===== src/rtl/tl_intersection_ctrl_pkg.sv =====
// Shared definitions for the intersection phase sequencer:
// phase encodings and the three-lamp head constants.
package tl_intersection_ctrl_pkg;

    typedef enum logic [2:0] {
        NS_G = 3'd0,
        NS_Y = 3'd1,
        AR1  = 3'd2,
        WALK = 3'd3,
        EW_G = 3'd4,
        EW_Y = 3'd5,
        AR2  = 3'd6
    } phase_t;

    // Lamp heads are {red, yellow, green}
    localparam logic [2:0] LAMP_RED = 3'b100;
    localparam logic [2:0] LAMP_YEL = 3'b010;
    localparam logic [2:0] LAMP_GRN = 3'b001;

endpackage


===== src/rtl/tl_phase_timer.sv =====
// Phase cycle counter: synchronous clear on phase change, saturates at
// all-ones so an indefinitely held phase cannot wrap back to zero.
module tl_phase_timer #(
    parameter int CW = 5
) (
    input  logic          clk,
    input  logic          res,
    input  logic          clr,
    output logic [CW-1:0] cnt
);

    always_ff @(posedge clk or negedge res) begin
        if (!res) begin
            cnt <= '0;
        end else if (clr) begin
            cnt <= '0;
        end else if (cnt != '1) begin
            cnt <= cnt + CW'(1);
        end
    end

endmodule


===== src/rtl/tl_intersection_ctrl.sv =====
// Demand-driven phase sequencer for a major NS road, a minor EW road and
// a pedestrian crossing. Rests in NS green; lamps decode from state only.
//
// state | meaning
// ------+-------------------------------------------------
// NS_G  | NS green, EW red; rest phase, waits for demand
// NS_Y  | NS yellow, EW red
// AR1   | all red, clearing NS traffic
// WALK  | all red, walk lamp lit
// EW_G  | EW green, NS red
// EW_Y  | EW yellow, NS red
// AR2   | all red, clearing EW traffic / crossing
module tl_intersection_ctrl
    import tl_intersection_ctrl_pkg::*;
#(
    parameter int T_GREEN_MIN = 8,
    parameter int T_GREEN_MAX = 20,
    parameter int T_YELLOW    = 3,
    parameter int T_ALLRED    = 1,
    parameter int T_WALK      = 6,
    parameter int CW          = 5
) (
    input  logic       clk,
    input  logic       res,
    input  logic       ew_req,
    input  logic       ped_req,
    output logic [2:0] ns_light,
    output logic [2:0] ew_light,
    output logic       walk,
    output logic       ped_pend,
    output logic [2:0] state
);

    localparam logic [CW-1:0] GMIN_TC = CW'(T_GREEN_MIN - 1);
    localparam logic [CW-1:0] GMAX_TC = CW'(T_GREEN_MAX - 1);
    localparam logic [CW-1:0] YEL_TC  = CW'(T_YELLOW - 1);
    localparam logic [CW-1:0] AR_TC   = CW'(T_ALLRED - 1);
    localparam logic [CW-1:0] WALK_TC = CW'(T_WALK - 1);

    phase_t        state_q;
    phase_t        state_d;
    logic [CW-1:0] cnt;
    logic          phase_chg;
    logic          enter_walk;

    assign phase_chg  = (state_d != state_q);
    assign enter_walk = (state_d == WALK) && (state_q != WALK);
    assign state      = state_q;

    tl_phase_timer #(.CW(CW)) u_timer (
        .clk (clk),
        .res (res),
        .clr (phase_chg),
        .cnt (cnt)
    );

    always_ff @(posedge clk or negedge res) begin
        if (!res) begin
            state_q <= NS_G;
        end else begin
            state_q <= state_d;
        end
    end

    always_comb begin
        state_d = state_q;
        case (state_q)
            NS_G: if (cnt >= GMIN_TC && (ew_req || ped_pend)) state_d = NS_Y;
            NS_Y: if (cnt == YEL_TC) state_d = AR1;
            AR1:  if (cnt == AR_TC) state_d = ped_pend ? WALK : EW_G;
            WALK: if (cnt == WALK_TC) state_d = ew_req ? EW_G : AR2;
            EW_G: if ((cnt >= GMIN_TC && !ew_req) || cnt == GMAX_TC) state_d = EW_Y;
            EW_Y: if (cnt == YEL_TC) state_d = AR2;
            AR2:  if (cnt == AR_TC) state_d = NS_G;
            default: state_d = NS_G;
        endcase
    end

    // Clearing on WALK entry takes priority over a request on that same edge
    always_ff @(posedge clk or negedge res) begin
        if (!res) begin
            ped_pend <= 1'b0;
        end else if (enter_walk) begin
            ped_pend <= 1'b0;
        end else if (ped_req && state_q != WALK) begin
            ped_pend <= 1'b1;
        end
    end

    always_comb begin
        ns_light = LAMP_RED;
        ew_light = LAMP_RED;
        walk     = 1'b0;
        case (state_q)
            NS_G:    ns_light = LAMP_GRN;
            NS_Y:    ns_light = LAMP_YEL;
            EW_G:    ew_light = LAMP_GRN;
            EW_Y:    ew_light = LAMP_YEL;
            WALK:    walk     = 1'b1;
            default: ;
        endcase
    end

endmodule

===== config.mk =====
export PLATFORM = ihp-sg13g2
export DESIGN_NAME = tl_intersection_ctrl
export DESIGN_NICKNAME = d
export VERILOG_FILES = /design/src/rtl/tl_intersection_ctrl_pkg.sv /design/src/rtl/tl_phase_timer.sv /design/src/rtl/tl_intersection_ctrl.sv
export SDC_FILE = /design/constraint.sdc
export NUM_CORES = 1
export LEC_CHECK = 0
export ABC_AREA = 1
export ABC_CLOCK_PERIOD_IN_PS = 1190
export BUFFER_PORTS_ARGS = -buffer_cell sg13g2_buf_2
export CAP_MARGIN = 20
export CORE_AREA = 18 18 81 84
export DETAILED_ROUTE_END_ITERATION = 10
export DIE_AREA = 0 0 99 102
export HOLD_SLACK_MARGIN = 0.02
export MAX_ROUTING_LAYER = Metal4
export PLACE_DENSITY = 0.52
export SLEW_MARGIN = 10
export SYNTH_ARGS = -nofsm -noshare
export SYNTH_HDL_FRONTEND = slang
export SYNTH_SLANG_ARGS = --single-unit

===== constraint.sdc =====
create_clock -name clk -period 1.19 [get_ports clk]
set_clock_uncertainty 0.15 [all_clocks]
set_input_delay 0.238 -clock clk [delete_from_list [all_inputs] [get_ports clk]]
set_output_delay 0.238 -clock clk [all_outputs]
set_load 0.02 [all_outputs]

# Word level (Yosys, flattened, before mapping)
# Index checks and enable logic that the tools add are counted.
# totals
regBits	9
latch_bits	0
mem_bits_rw	0
mem_bits_ro	0
input_bits	4
output_inout_bits	11
elab_cells	46
memories	0
# classes
addsub	1
mul	0
div_mod_pow	0
magnitude_cmp	1
n_eq_ne	13
shifts	0
muxes	17
bitwise_logic	0
n_reduce_logical	11
# op_table
op	n
3-bit two-way mux	8
3-bit one-hot mux with 7 select lines	1
3-bit one-hot mux with 2 select lines	2
5-bit two-way mux	2
3-bit by 2-bit == test with 1-bit output, second input constant	3
3-bit == test, second input constant	3
5-bit by 1-bit adder with 5-bit output, second input constant	1
5-bit by 2-bit == test with 1-bit output, second input constant	1
5-bit by 3-bit == test with 1-bit output, second input constant	1
5-bit == test, second input constant	1
5-bit by 3-bit greater-or-equal comparator with 1-bit output, second input constant	1
5-bit logical NOT	1
5-bit != test, second input constant	1
1-bit logical AND	4
2-bit nonzero test	2
3-bit by 1-bit == test with 1-bit output, second input constant	1
3-bit logical NOT	1
1-bit two-way mux	3
3-bit by 2-bit != test with 1-bit output, second input constant	1
3-bit != test	1
1-bit logical OR	2
2-bit two-way mux	1
1-bit logical NOT	1

# Depth between registers and ports, before layout
# Gate-level depths: netlist of run 1.
# logic_depth
ltp_word	8
ltp_mapped	9
ltp_nobuf	9

# Modules after synthesis
# From an unflattened synthesis of run 1, not the netlist that was laid out.
# hier_totals
cells_unflattened	98
area_unflattened_um2	1175.7
# by_module_without_submodules
module	n_inst	cells_each	area_each_um2	seq_area_each_um2
tl_intersection_ctrl	1	71	756.6	196.0
tl_phase_timer	1	27	419.1	244.9

# Worst setup path before layout of run 1
# OpenSTA, ideal clock, no wires.
# synth_timing
path_kind	reg-to-reg
from	register state_q[2] (netlist: state[2])
to	register u_timer.cnt[0]
setup_ns	0.130
arrival_ns	1.017
t_required_ns	0.910
setup_slack_ns	-0.108
stages_incl_launch_ff	9
path_buffers	0
synth_period_minus_slack_ns	1.298
cell_sequence	dfrbpq_1 inv_2 nor3_1 nand3_1 nand2_1 nor2_1 nand3_1 nand2_2 nor3_1
# synth_between
elab_chain_cells	4
word_cells_on_any_way	18
classes_between	eq/ne: 7; mux: 9; reduce/logical: 2
# synth_rtl
item	line	rtl
from (decl)	tl_intersection_ctrl.sv:40	phase_t state_q;
from (signal assigned)	tl_intersection_ctrl.sv:61	state_q <= state_d;
3-bit == test (tied with other cells)	tl_intersection_ctrl.sv:67	case (state_q)
3-bit one-hot mux with 7 select lines	tl_intersection_ctrl.sv:67	
3-bit != test (*)	tl_intersection_ctrl.sv:46	assign phase_chg = (state_d != state_q);
5-bit two-way mux or 2-bit nonzero test (tied branches)	--	
to (signal assigned)	tl_phase_timer.sv:18	cnt <= cnt + CW'(1);
to (decl)	tl_phase_timer.sv:9	output logic [CW-1:0] cnt
# Every way passes the cells marked *; elsewhere a longest branch is shown, timed or not.
# A chain may end at the register's enable or synchronous reset.

# Worst setup path after layout of run 1
# layout_timing
from	register u_timer.cnt[4]
to	register u_timer.cnt[0]
# layout_between
elab_chain_cells	7
word_cells_on_any_way	20
classes_between	order compare: 1; eq/ne: 5; mux: 9; reduce/logical: 5
# layout_rtl
item	line	rtl
5-bit by 3-bit greater-or-equal comparator with 1-bit output	tl_intersection_ctrl.sv:68, tl_intersection_ctrl.sv:72	
1-bit logical AND	tl_intersection_ctrl.sv:72	EW_G: if ((cnt >= GMIN_TC && !ew_req) || cnt == GMAX_TC) state_d = EW_Y;
1-bit logical OR	tl_intersection_ctrl.sv:72	
3-bit two-way mux	tl_intersection_ctrl.sv:72	
3-bit one-hot mux with 7 select lines (*)	tl_intersection_ctrl.sv:67	
via state_d[0]	tl_intersection_ctrl.sv:41	phase_t state_d;
3-bit != test (*)	tl_intersection_ctrl.sv:46	
5-bit two-way mux or 2-bit nonzero test (tied branches)	--	
# Mark *: on every way through the listed nets, which the timed path passes. The rest lies on a longest branch.

==> results of run 1 <==
routing by layer:
layer   wire [um]  vias up  GRT usage
Metal3       1280       14     0.0639
Metal4         51        0          0
Metal2       1680      355      0.115
Metal1          -      431          -
Metal5          0        -          -
per-stage QoR:
| stage | instances | util | TNS, ns |
|---|---|---|---|
| after floorplan | 97 | - | 0 |
| after global placement | 130 | 0.360 | -0.327 |
| after detailed placement | 130 | 0.360 | -0.389 |
| after CTS | 149 | 0.412 | -0.227 |
| after global routing | 154 | 0.441 | -1.06 |
| final | 154 | 0.441 | -0.288 |
power groups by stage:
stage                     combinational (mW)  clock [mW]  sequential [mW]
after floorplan                        0.423           0            0.657
after global placement                 0.729           0            0.641
after detailed placement               0.737           0            0.643
after CTS                              0.874       0.124            0.641
after global routing                    1.11       0.138            0.659
final                                   1.01       0.119            0.642
area by class of cell:
type	count	area, sq um
Clock inverter	1	5.44
Timing Repair Buffer	53	446
Multi-Input combinational cell	75	753
Clock buffer	3	27.2
Fill cell	282	2240
Inverter	13	79.8
Sequential cell	9	455
how the worst max path moves through the flow:
stage,from,end,slack (ns),cells after the start
after floorplan,state[1],u_timer.cnt[0],0.02,8
after global placement,u_timer.cnt[2],u_timer.cnt[3],-0.08,7
after detailed placement,u_timer.cnt[2],u_timer.cnt[0],-0.09,7
after CTS,u_timer.cnt[2],u_timer.cnt[1],-0.05,7
after global routing,u_timer.cnt[0],u_timer.cnt[4],-0.17,8
final,u_timer.cnt[4],u_timer.cnt[0],-0.05,9
timing repair:
item | CTS | global route
hold buffers | 0 | 0
endpoints found under the setup margin | 9 | 10
pin swaps | 10 | 11
endpoints found under the hold margin | 0 | 0
resized for setup | 15 | 19
setup buffers | 15 | 5
flip-flops by register name (all words and copies together) (netlist names):
| register | flops |
|---|---|
| u_timer.cnt | 5 |
| state | 3 |
| ped_pend | 1 |
cells in the final DEF (no fill, tap or decap):
cell type,synthesis,routed
a21oi_1,3,3
a21oi_2,1,1
buf_1,0,35
buf_2,0,19
buf_8,0,2
dfrbpq_1,9,1
dfrbpq_2,0,8
inv_1,10,9
inv_2,3,5
nand2_1,18,12
nand2_2,3,9
nand2b_1,2,2
nand3_1,11,11
nand4_1,2,2
nor2_1,18,10
nor2_2,5,13
nor2b_1,1,1
nor3_1,8,1
nor3_2,1,8
o21ai_1,1,1
xnor2_1,1,1
worst max-delay path, delay by kind of cell (launching register included):
kind	cells	cell delay [ns]
buf+inv	1	0.04
simple gates	8	0.70
flops	1	0.22
cell families after synthesis:
kind of cell | after synthesis | share of synthesized area
AOI/OAI and AO/OA | 5 | 0.0435
xor gates and xnor gates | 1 | 0.0124
buffers and inverters | 13 | 0.0652
DFF | 9 | 0.377
and+or+nand+nor | 69 | 0.502
==> impl_metrics.csv, run 1 <==
group,metric,value,unit
place,routabilityCongestion,0.553,
critical_path,cpPeakStageDelay,0.22,ns
critical_path,path_cells,"nor2_2 -> inv_2 -> nor2_2 -> nor2_1 -> nor2_2 -> nand3_1 -> nand2_1 -> nand2_2 -> nor3_2",
route,drt_first_pass_iters,4,
worst_hold_path,hold_path_class,"in2reg",
outcome,violations,"negative setup slack",
critical_path,slowest_stage,"dfrbpq_2",
global_route,grt_pass1_vias,794,
critical_path,worstPathArrival,1.12,ns
critical_path,cp-start-kind,"register",
worst_hold_path,hold_path.startpoint,"ped_req",
route,via_per_inst,5.19,
route,drt_wl_total,3010,um
pwr,pwr-share-seq,0.363,
yosys,synthCells,97,
layout,n_antenna_cell,0,
place,dp_hpwl,2180,um
global_route,grt_max_degree,8,
layout,fin_area,1770,sq um
global_route,antenna_found_initial,0,
die,ioPinCount,15,
timing,finalSetupViolations,7,
yosys,synth-seq-cells,9,
layout,drive_gt1_frac,0.422,
critical_path,r2r_end,"u_timer.cnt[0]",
critical_path,rrSetupSlack,-0.05,ns
yosys,synth_common_cells,"nand2_1, nor2_1, nand3_1, inv_1, dfrbpq_1",
die,fp.dieH,102,um
timing,setup_slack,-0.0532,ns
die,initial_utilization,0.291,
clock_network,cts_tree,"built",
worst_hold_path,hold_end,"ped_pend",
critical_path,worstSetupPathType,"reg2reg",
timing,rsz0062_at_grt,"yes",
route,postRouteAntennaNets,0,
yosys,syn_area_per_cell,12.0,sq um
layout,final_nets,159,
pwr,p_total,1.77,mW
yosys,yosysUniqueCellTypes,17,
critical_path,rr_worst_depth,9,
critical_path,endpoint_kind,"register",
global_route,track_usage,0.0600,
timing,fin_hold_ws,0.131,ns
critical_path,crit_path_frequent_cell,"nor2_2",
route,dr_total_vias,800,
die,die_area,10100,sq um
yosys,synth_area_leader_cell,"dfrbpq_1",
layout,syn_to_final_growth,51.2,%
run,maxCapViolCount,0,
yosys,synth_area_leaders,"dfrbpq_1, nand2_1, nor2_1",
worst_hold_path,whs_path_depth,3,
pwr,peakVddDrop,10.0,mV
clock_network,cts-root-buf,"buf_2",
timing,period_share,1.04,
clock_network,clock_sinks,9,
clock_network,cts_buffers,3,
critical_path,reg2reg_from,"u_timer.cnt[4]",
yosys,synth_seq_area_share,0.377,
pwr,sw_frac_of_total,0.408,
timing,drv_fanout,0,
timing,drv_slew,0,
global_route,grt_pass1_wl,4800,um
pwr,p_leak,144,nW
critical_path,cp.required,1.06,ns
route,drtIter0Drc,39,
timing,fin_crit,1.24,ns
pwr,power.density,1000,nW/um^2
clock_network,clk_pin_slew,0.06,ns
clock_network,clkLatencyLatePin,0.16,ns
outcome,status,"complete, but fails checks",
pwr,comb_power_share,0.569,
yosys,synth_area,1170,sq um
global_route,overflow,0,
yosys,synth_top_area_share,0.377,
place,placed_cell_area,1440,sq um
clock_network,htreeDepth,1,
yosys,synthFlopType,"dfrbpq_1",
die,dieWidth,99,um
clock_network,cts_buffer_depth,2,
timing,slew_headroom,0.919,
place,io_buffers,14,
die,rows,17,
yosys,yosys_warnings,1,
place,pre_cts_slack,-0.0883,ns
pwr,switchingPower,0.722,mW
pwr,clkPwrFrac,0.067,
timing,max_freq,804,MHz
timing,worst_slew_pin_slew,0.204,ns
route,wl_per_cell,19.6,um
die,core_area,4010,sq um
yosys,syn_nets,101,
die,tap_cells,0,
timing,hold_violations,0,
route,drc,0,
critical_path,critPathMaxFanout,5,
pwr,internal_power,1.05,mW
Power figures use the tool's default switching activity.
==> inputs of run 2 (changes only) <==
ABC_CLOCK_PERIOD_IN_PS = 1010   (was 1190)
clock period = 1.01 ns   (was 1.19 ns; I/O delays follow)
==> impl_metrics.csv, run 2 (same netlist as run 1, synthesis figures left out) <==
group,metric,value,unit
outcome,status,"complete, but fails checks",
outcome,violations,"negative setup slack",
timing,period_share,1.24,
timing,fin_crit,1.25,ns
route,via_per_inst,4.74,
die,tap_cells,0,
pwr,peakVddDrop,6.11,mV
clock_network,clk_pin_slew,0.05,ns
route,postRouteAntennaNets,0,
critical_path,critPathMaxFanout,5,
critical_path,cp-start-kind,"register",
timing,fin_hold_ws,0.0801,ns
clock_network,cts-root-buf,"buf_2",
route,drc,0,
timing,hold_violations,0,
route,metal3_length,1230,um
critical_path,cp.required,0.89,ns
global_route,track_usage,0.0602,
pwr,p_leak,136,nW
run,maxCapViolCount,0,
layout,final_cell_mix,"buf_1, buf_2, nand2_1",
timing,worst_slew_pin_slew,0.151,ns
layout,fin_area,2020,sq um
layout,n_antenna_cell,0,
worst_hold_path,hold_path_class,"in2reg",
global_route,overflow,0,
die,die_area,10100,sq um
clock_network,cts_tree,"built",
timing,finalSetupViolations,16,
route,drt_first_pass_iters,4,
pwr,power.density,1140,nW/um^2
die,initial_utilization,0.291,
layout,layout_commonest_cell,"buf_1",
place,dp_hpwl,2380,um
die,rows,17,
clock_network,cts_buffers,3,
place,placed_cell_area,1620,sq um
clock_network,clock_sinks,9,
critical_path,endpoint_kind,"register",
layout,largest_reg_flops,5,
clock_network,clkLatencyLatePin,0.15,ns
route,dr_total_vias,825,
timing,drv_slew,0,
layout,drive_gt1_frac,0.414,
global_route,grt_max_degree,9,
global_route,grt_pass1_wl,4820,um
layout,regMostFlops,"u_timer.cnt",
die,ioPinCount,15,
place,io_buffers,14,
die,dieWidth,99,um
layout,syn_to_final_growth,73.3,%
timing,setup_slack,-0.242,ns
layout,final_nets,179,
clock_network,cts_buffer_depth,2,
critical_path,worstSetupPathType,"reg2reg",
route,wl_metal2,1810,um
route,metal4_length,17,um
clock_network,htreeDepth,1,
timing,rsz0062_at_grt,"yes",
route,drtIter0Drc,75,
global_route,antenna_found_initial,0,
die,core_area,4010,sq um
timing,slew_headroom,0.940,
die,fp.dieH,102,um
timing,max_freq,799,MHz
route,wl_per_cell,17.6,um
route,drt_wl_total,3060,um
clock_network,ctsHoldBuffers,0,
timing,drv_fanout,0,
place,routabilityCongestion,0.553,
critical_path,worstPathArrival,1.13,ns
global_route,grt_pass1_vias,850,
==> run 2: cell count changes in the layout (fill, tap and decap cells not counted), moves of 3 or more <==
cell	previous run	this run
nand2_2	9	6
inv_4	0	3
buf_8	2	8
nand2_1	12	15
buf_1	35	47
inv_2	5	2
==> run 2: worst max-delay path: stages, from the launching register on <==
cell      delay (ns)
dfrbpq_2        0.21
nor3_2          0.13
buf_2           0.11
nand2_2         0.07
nor2_2          0.09
nor2_2          0.06
nand3_1         0.06
nand2_2         0.12
nor3_2          0.11
==> run 2: power by group <==
group / switching (mW) / internal, mW
clock network: 0.0730 / 0.0618
logic: 0.717 / 0.698
registers: 0.0961 / 0.668
total: 0.886 / 1.43
==> run 2: worst paths after layout <==
kind	startpoint	endpoint	slack, ns	depth (start not counted)
max in group asynchronous	res	u_timer.cnt[2]	0.42	2
max	u_timer.cnt[3]	u_timer.cnt[1]	-0.24	8
max reg2reg	u_timer.cnt[3]	u_timer.cnt[1]	-0.24	8
min in group asynchronous	res	u_timer.cnt[0]	0.12	1
min reg2reg	state[2]	state[2]	0.28	2
min	ped_req	ped_pend	0.08	3
==> run 2: routing by layer <==
layer,global-route usage,share of wire,vias to the layer above
Metal1,-,-,471
Metal4,0,0.0056,0
Metal5,-,0,-
Metal3,0.0647,0.40,6
Metal2,0.115,0.59,348
==> run 2: layout make-up <==
type                    instances  area (sq um)
fillers                       253          1980
multi-input cells              75           748
repair buffers                 73           699
flip-flops and latches          9           455
inverters                      13          90.7
clock buffers                   3          27.2
clock inverters                 1          5.44
==> run 2: timing repair <==
action / in CTS / in global routing
setup buffers: 16 / 11
endpoints found under the setup margin: 15 / 17
gates resized for setup: 22 / 22
pin swaps: 14 / 15
==> run 2: per-stage QoR <==
| stage | std cells | TNS (ns) | utilization | power (mW) | worst slack (ns) |
|---|---|---|---|---|---|
| final | 174 | -2.15 | 0.505 | 2.31 | -0.242 |
| after floorplan | 97 | -0.467 | - | 1.29 | -0.0934 |
| after detailed placement | 151 | -1.16 | 0.403 | 1.76 | -0.226 |
| after global routing | 174 | -3.11 | 0.505 | 2.49 | -0.327 |
| after CTS | 167 | -1.99 | 0.457 | 2.10 | -0.192 |
| after global placement | 151 | -1.07 | 0.403 | 1.74 | -0.210 |
==> inputs of run 3 (changes only) <==
ABC_CLOCK_PERIOD_IN_PS = unset   (was 1010)
TNS_END_PERCENT = 30   (was unset)
==> impl_metrics.csv, run 3 (same netlist as run 1, synthesis figures left out) <==
group,metric,value,unit
global_route,grt_pass1_vias,822,
layout,final_nets,176,
global_route,track_usage,0.0621,
place,placed_cell_area,1620,sq um
timing,finalSetupViolations,15,
clock_network,htreeDepth,1,
die,dieWidth,99,um
die,fp.dieH,102,um
timing,drv_slew,0,
critical_path,path_cells,"nor3_2 -> buf_2 -> nand2_2 -> nor2_2 -> nor2_2 -> buf_4 -> nand3_1 -> nand2_2 -> nor3_2",
clock_network,ctsHoldBuffers,0,
critical_path,endpoint_kind,"register",
layout,layout_commonest_cell,"buf_1",
global_route,overflow,0,
pwr,internal_power,1.36,mW
layout,largest_reg_flops,5,
route,drc,0,
pwr,switchingPower,0.893,mW
pwr,comb_power_share,0.600,
clock_network,clk_pin_slew,0.05,ns
layout,regMostFlops,"u_timer.cnt",
outcome,violations,"negative setup slack",
timing,period_share,1.27,
timing,slew_headroom,0.946,
layout,drive_gt1_frac,0.386,
clock_network,cts_buffer_depth,2,
timing,worst_slew_pin_slew,0.136,ns
critical_path,worstPathArrival,1.16,ns
clock_network,cts_buffers,3,
place,dp_cells,150,
route,drt_first_pass_iters,4,
timing,hold_violations,0,
die,rows,17,
clock_network,cts-root-buf,"buf_2",
timing,drv_fanout,0,
die,initial_utilization,0.291,
die,tap_cells,0,
place,pre_cts_slack,-0.222,ns
layout,fin_area,1930,sq um
layout,multiInputGateArea,735,sq um
critical_path,cp-start-kind,"register",
global_route,grt_max_degree,9,
run,maxCapViolCount,0,
global_route,grt_pass1_wl,4980,um
critical_path,critPathMaxFanout,5,
timing,rsz0062_at_grt,"yes",
place,routabilityCongestion,0.554,
timing,setup_slack,-0.276,ns
timing,fin_crit,1.29,ns
timing,max_freq,778,MHz
layout,final_cell_mix,"buf_1, buf_2, nand2_1",
pwr,clkPwrFrac,0.059,
die,die_area,10100,sq um
route,dr_total_vias,860,
die,core_area,4010,sq um
pwr,power.density,1160,nW/um^2
place,dp_hpwl,2330,um
critical_path,cpPeakStageDelay,0.21,ns
layout,regArea,455,sq um
layout,syn_to_final_growth,65.4,%
die,ioPinCount,15,
layout,final_core_util,0.482,
layout,fillers,254,
critical_path,worstSetupPathType,"reg2reg",
route,via_per_inst,5.03,
clock_network,cts_tree,"built",
pwr,p_leak,140,nW
critical_path,slowest_stage,"dfrbpq_2",
outcome,status,"complete, but fails checks",
pwr,peakVddDrop,9.48,mV
layout,stdcell_count,171,
critical_path,cp.required,0.88,ns
route,drt_wl_total,3200,um
global_route,antenna_found_initial,0,
route,wl_per_cell,18.7,um
pwr,sw_frac_of_total,0.397,
worst_hold_path,hold_path_class,"in2reg",
route,postRouteAntennaNets,0,
clock_network,clock_sinks,9,
clock_network,clkLatencyLatePin,0.15,ns
place,io_buffers,14,
route,drtIter0Drc,80,
layout,n_antenna_cell,0,
pwr,pwr-share-seq,0.342,
pwr,p_total,2.25,mW
run 3: per-stage QoR:
stage / hold slack [ns] / TNS (ns)
2_1_floorplan: 0.149 / -0.467
3_3_place_gp: 0.228 / -1.11
3_5_place_dp: 0.231 / -1.06
4_1_cts: 0.0784 / -2.31
5_1_grt: 0.0740 / -3.50
6_report: 0.0883 / -2.54
run 3: critical path: cells and delay by family, from the launching register on:
| family | cells | cell delay, ns |
|---|---|---|
| buffers and inverters | 2 | 0.18 |
| flip-flops | 1 | 0.21 |
| AND/OR/NAND/NOR | 7 | 0.62 |
run 3: repair_timing:
item	4_1_cts	5_1_grt
pin swaps	13	9
gates resized for setup	15	17
endpoints found under the setup margin	13	17
setup buffers	11	7
run 3: layout make-up:
class | instances | share of cell area
inverter | 13 | 0.0488
sequential | 9 | 0.236
clock inverter | 1 | 0.00282
multi-input combinational | 75 | 0.380
clock buffer | 3 | 0.0141
timing repair buffer | 70 | 0.318
run 3: metal layers:
layer / global-route usage / vias to the layer above / wire length [um]
Metal5: - / - / 0
Metal4: 0 / 0 / 82
Metal3: 0.0647 / 21 / 1300
Metal2: 0.121 / 374 / 1820
Metal1: - / 465 / -
run 3: final timing paths:
kind                       depth (start not counted)        endpoint      startpoint  slack [ns]
hold / removal                                     3        ped_pend         ped_req        0.09
setup reg to reg                                   9  u_timer.cnt[4]  u_timer.cnt[4]       -0.28
setup / recovery                                   9  u_timer.cnt[4]  u_timer.cnt[4]       -0.28
hold reg to reg                                    2        state[2]        state[2]        0.26
min in group asynchronous                          1        state[0]             res        0.12
max in group asynchronous                          2  u_timer.cnt[1]             res        0.41
run 3: power by group through the flow:
stage / clock network (mW) / registers (mW) / logic [mW]
3_3_place_gp: 0 / 0.749 / 1.00
4_1_cts: 0.138 / 0.756 / 1.19
2_1_floorplan: 0 / 0.783 / 0.511
6_report: 0.132 / 0.769 / 1.35
5_1_grt: 0.152 / 0.783 / 1.47
3_5_place_dp: 0 / 0.752 / 1.02
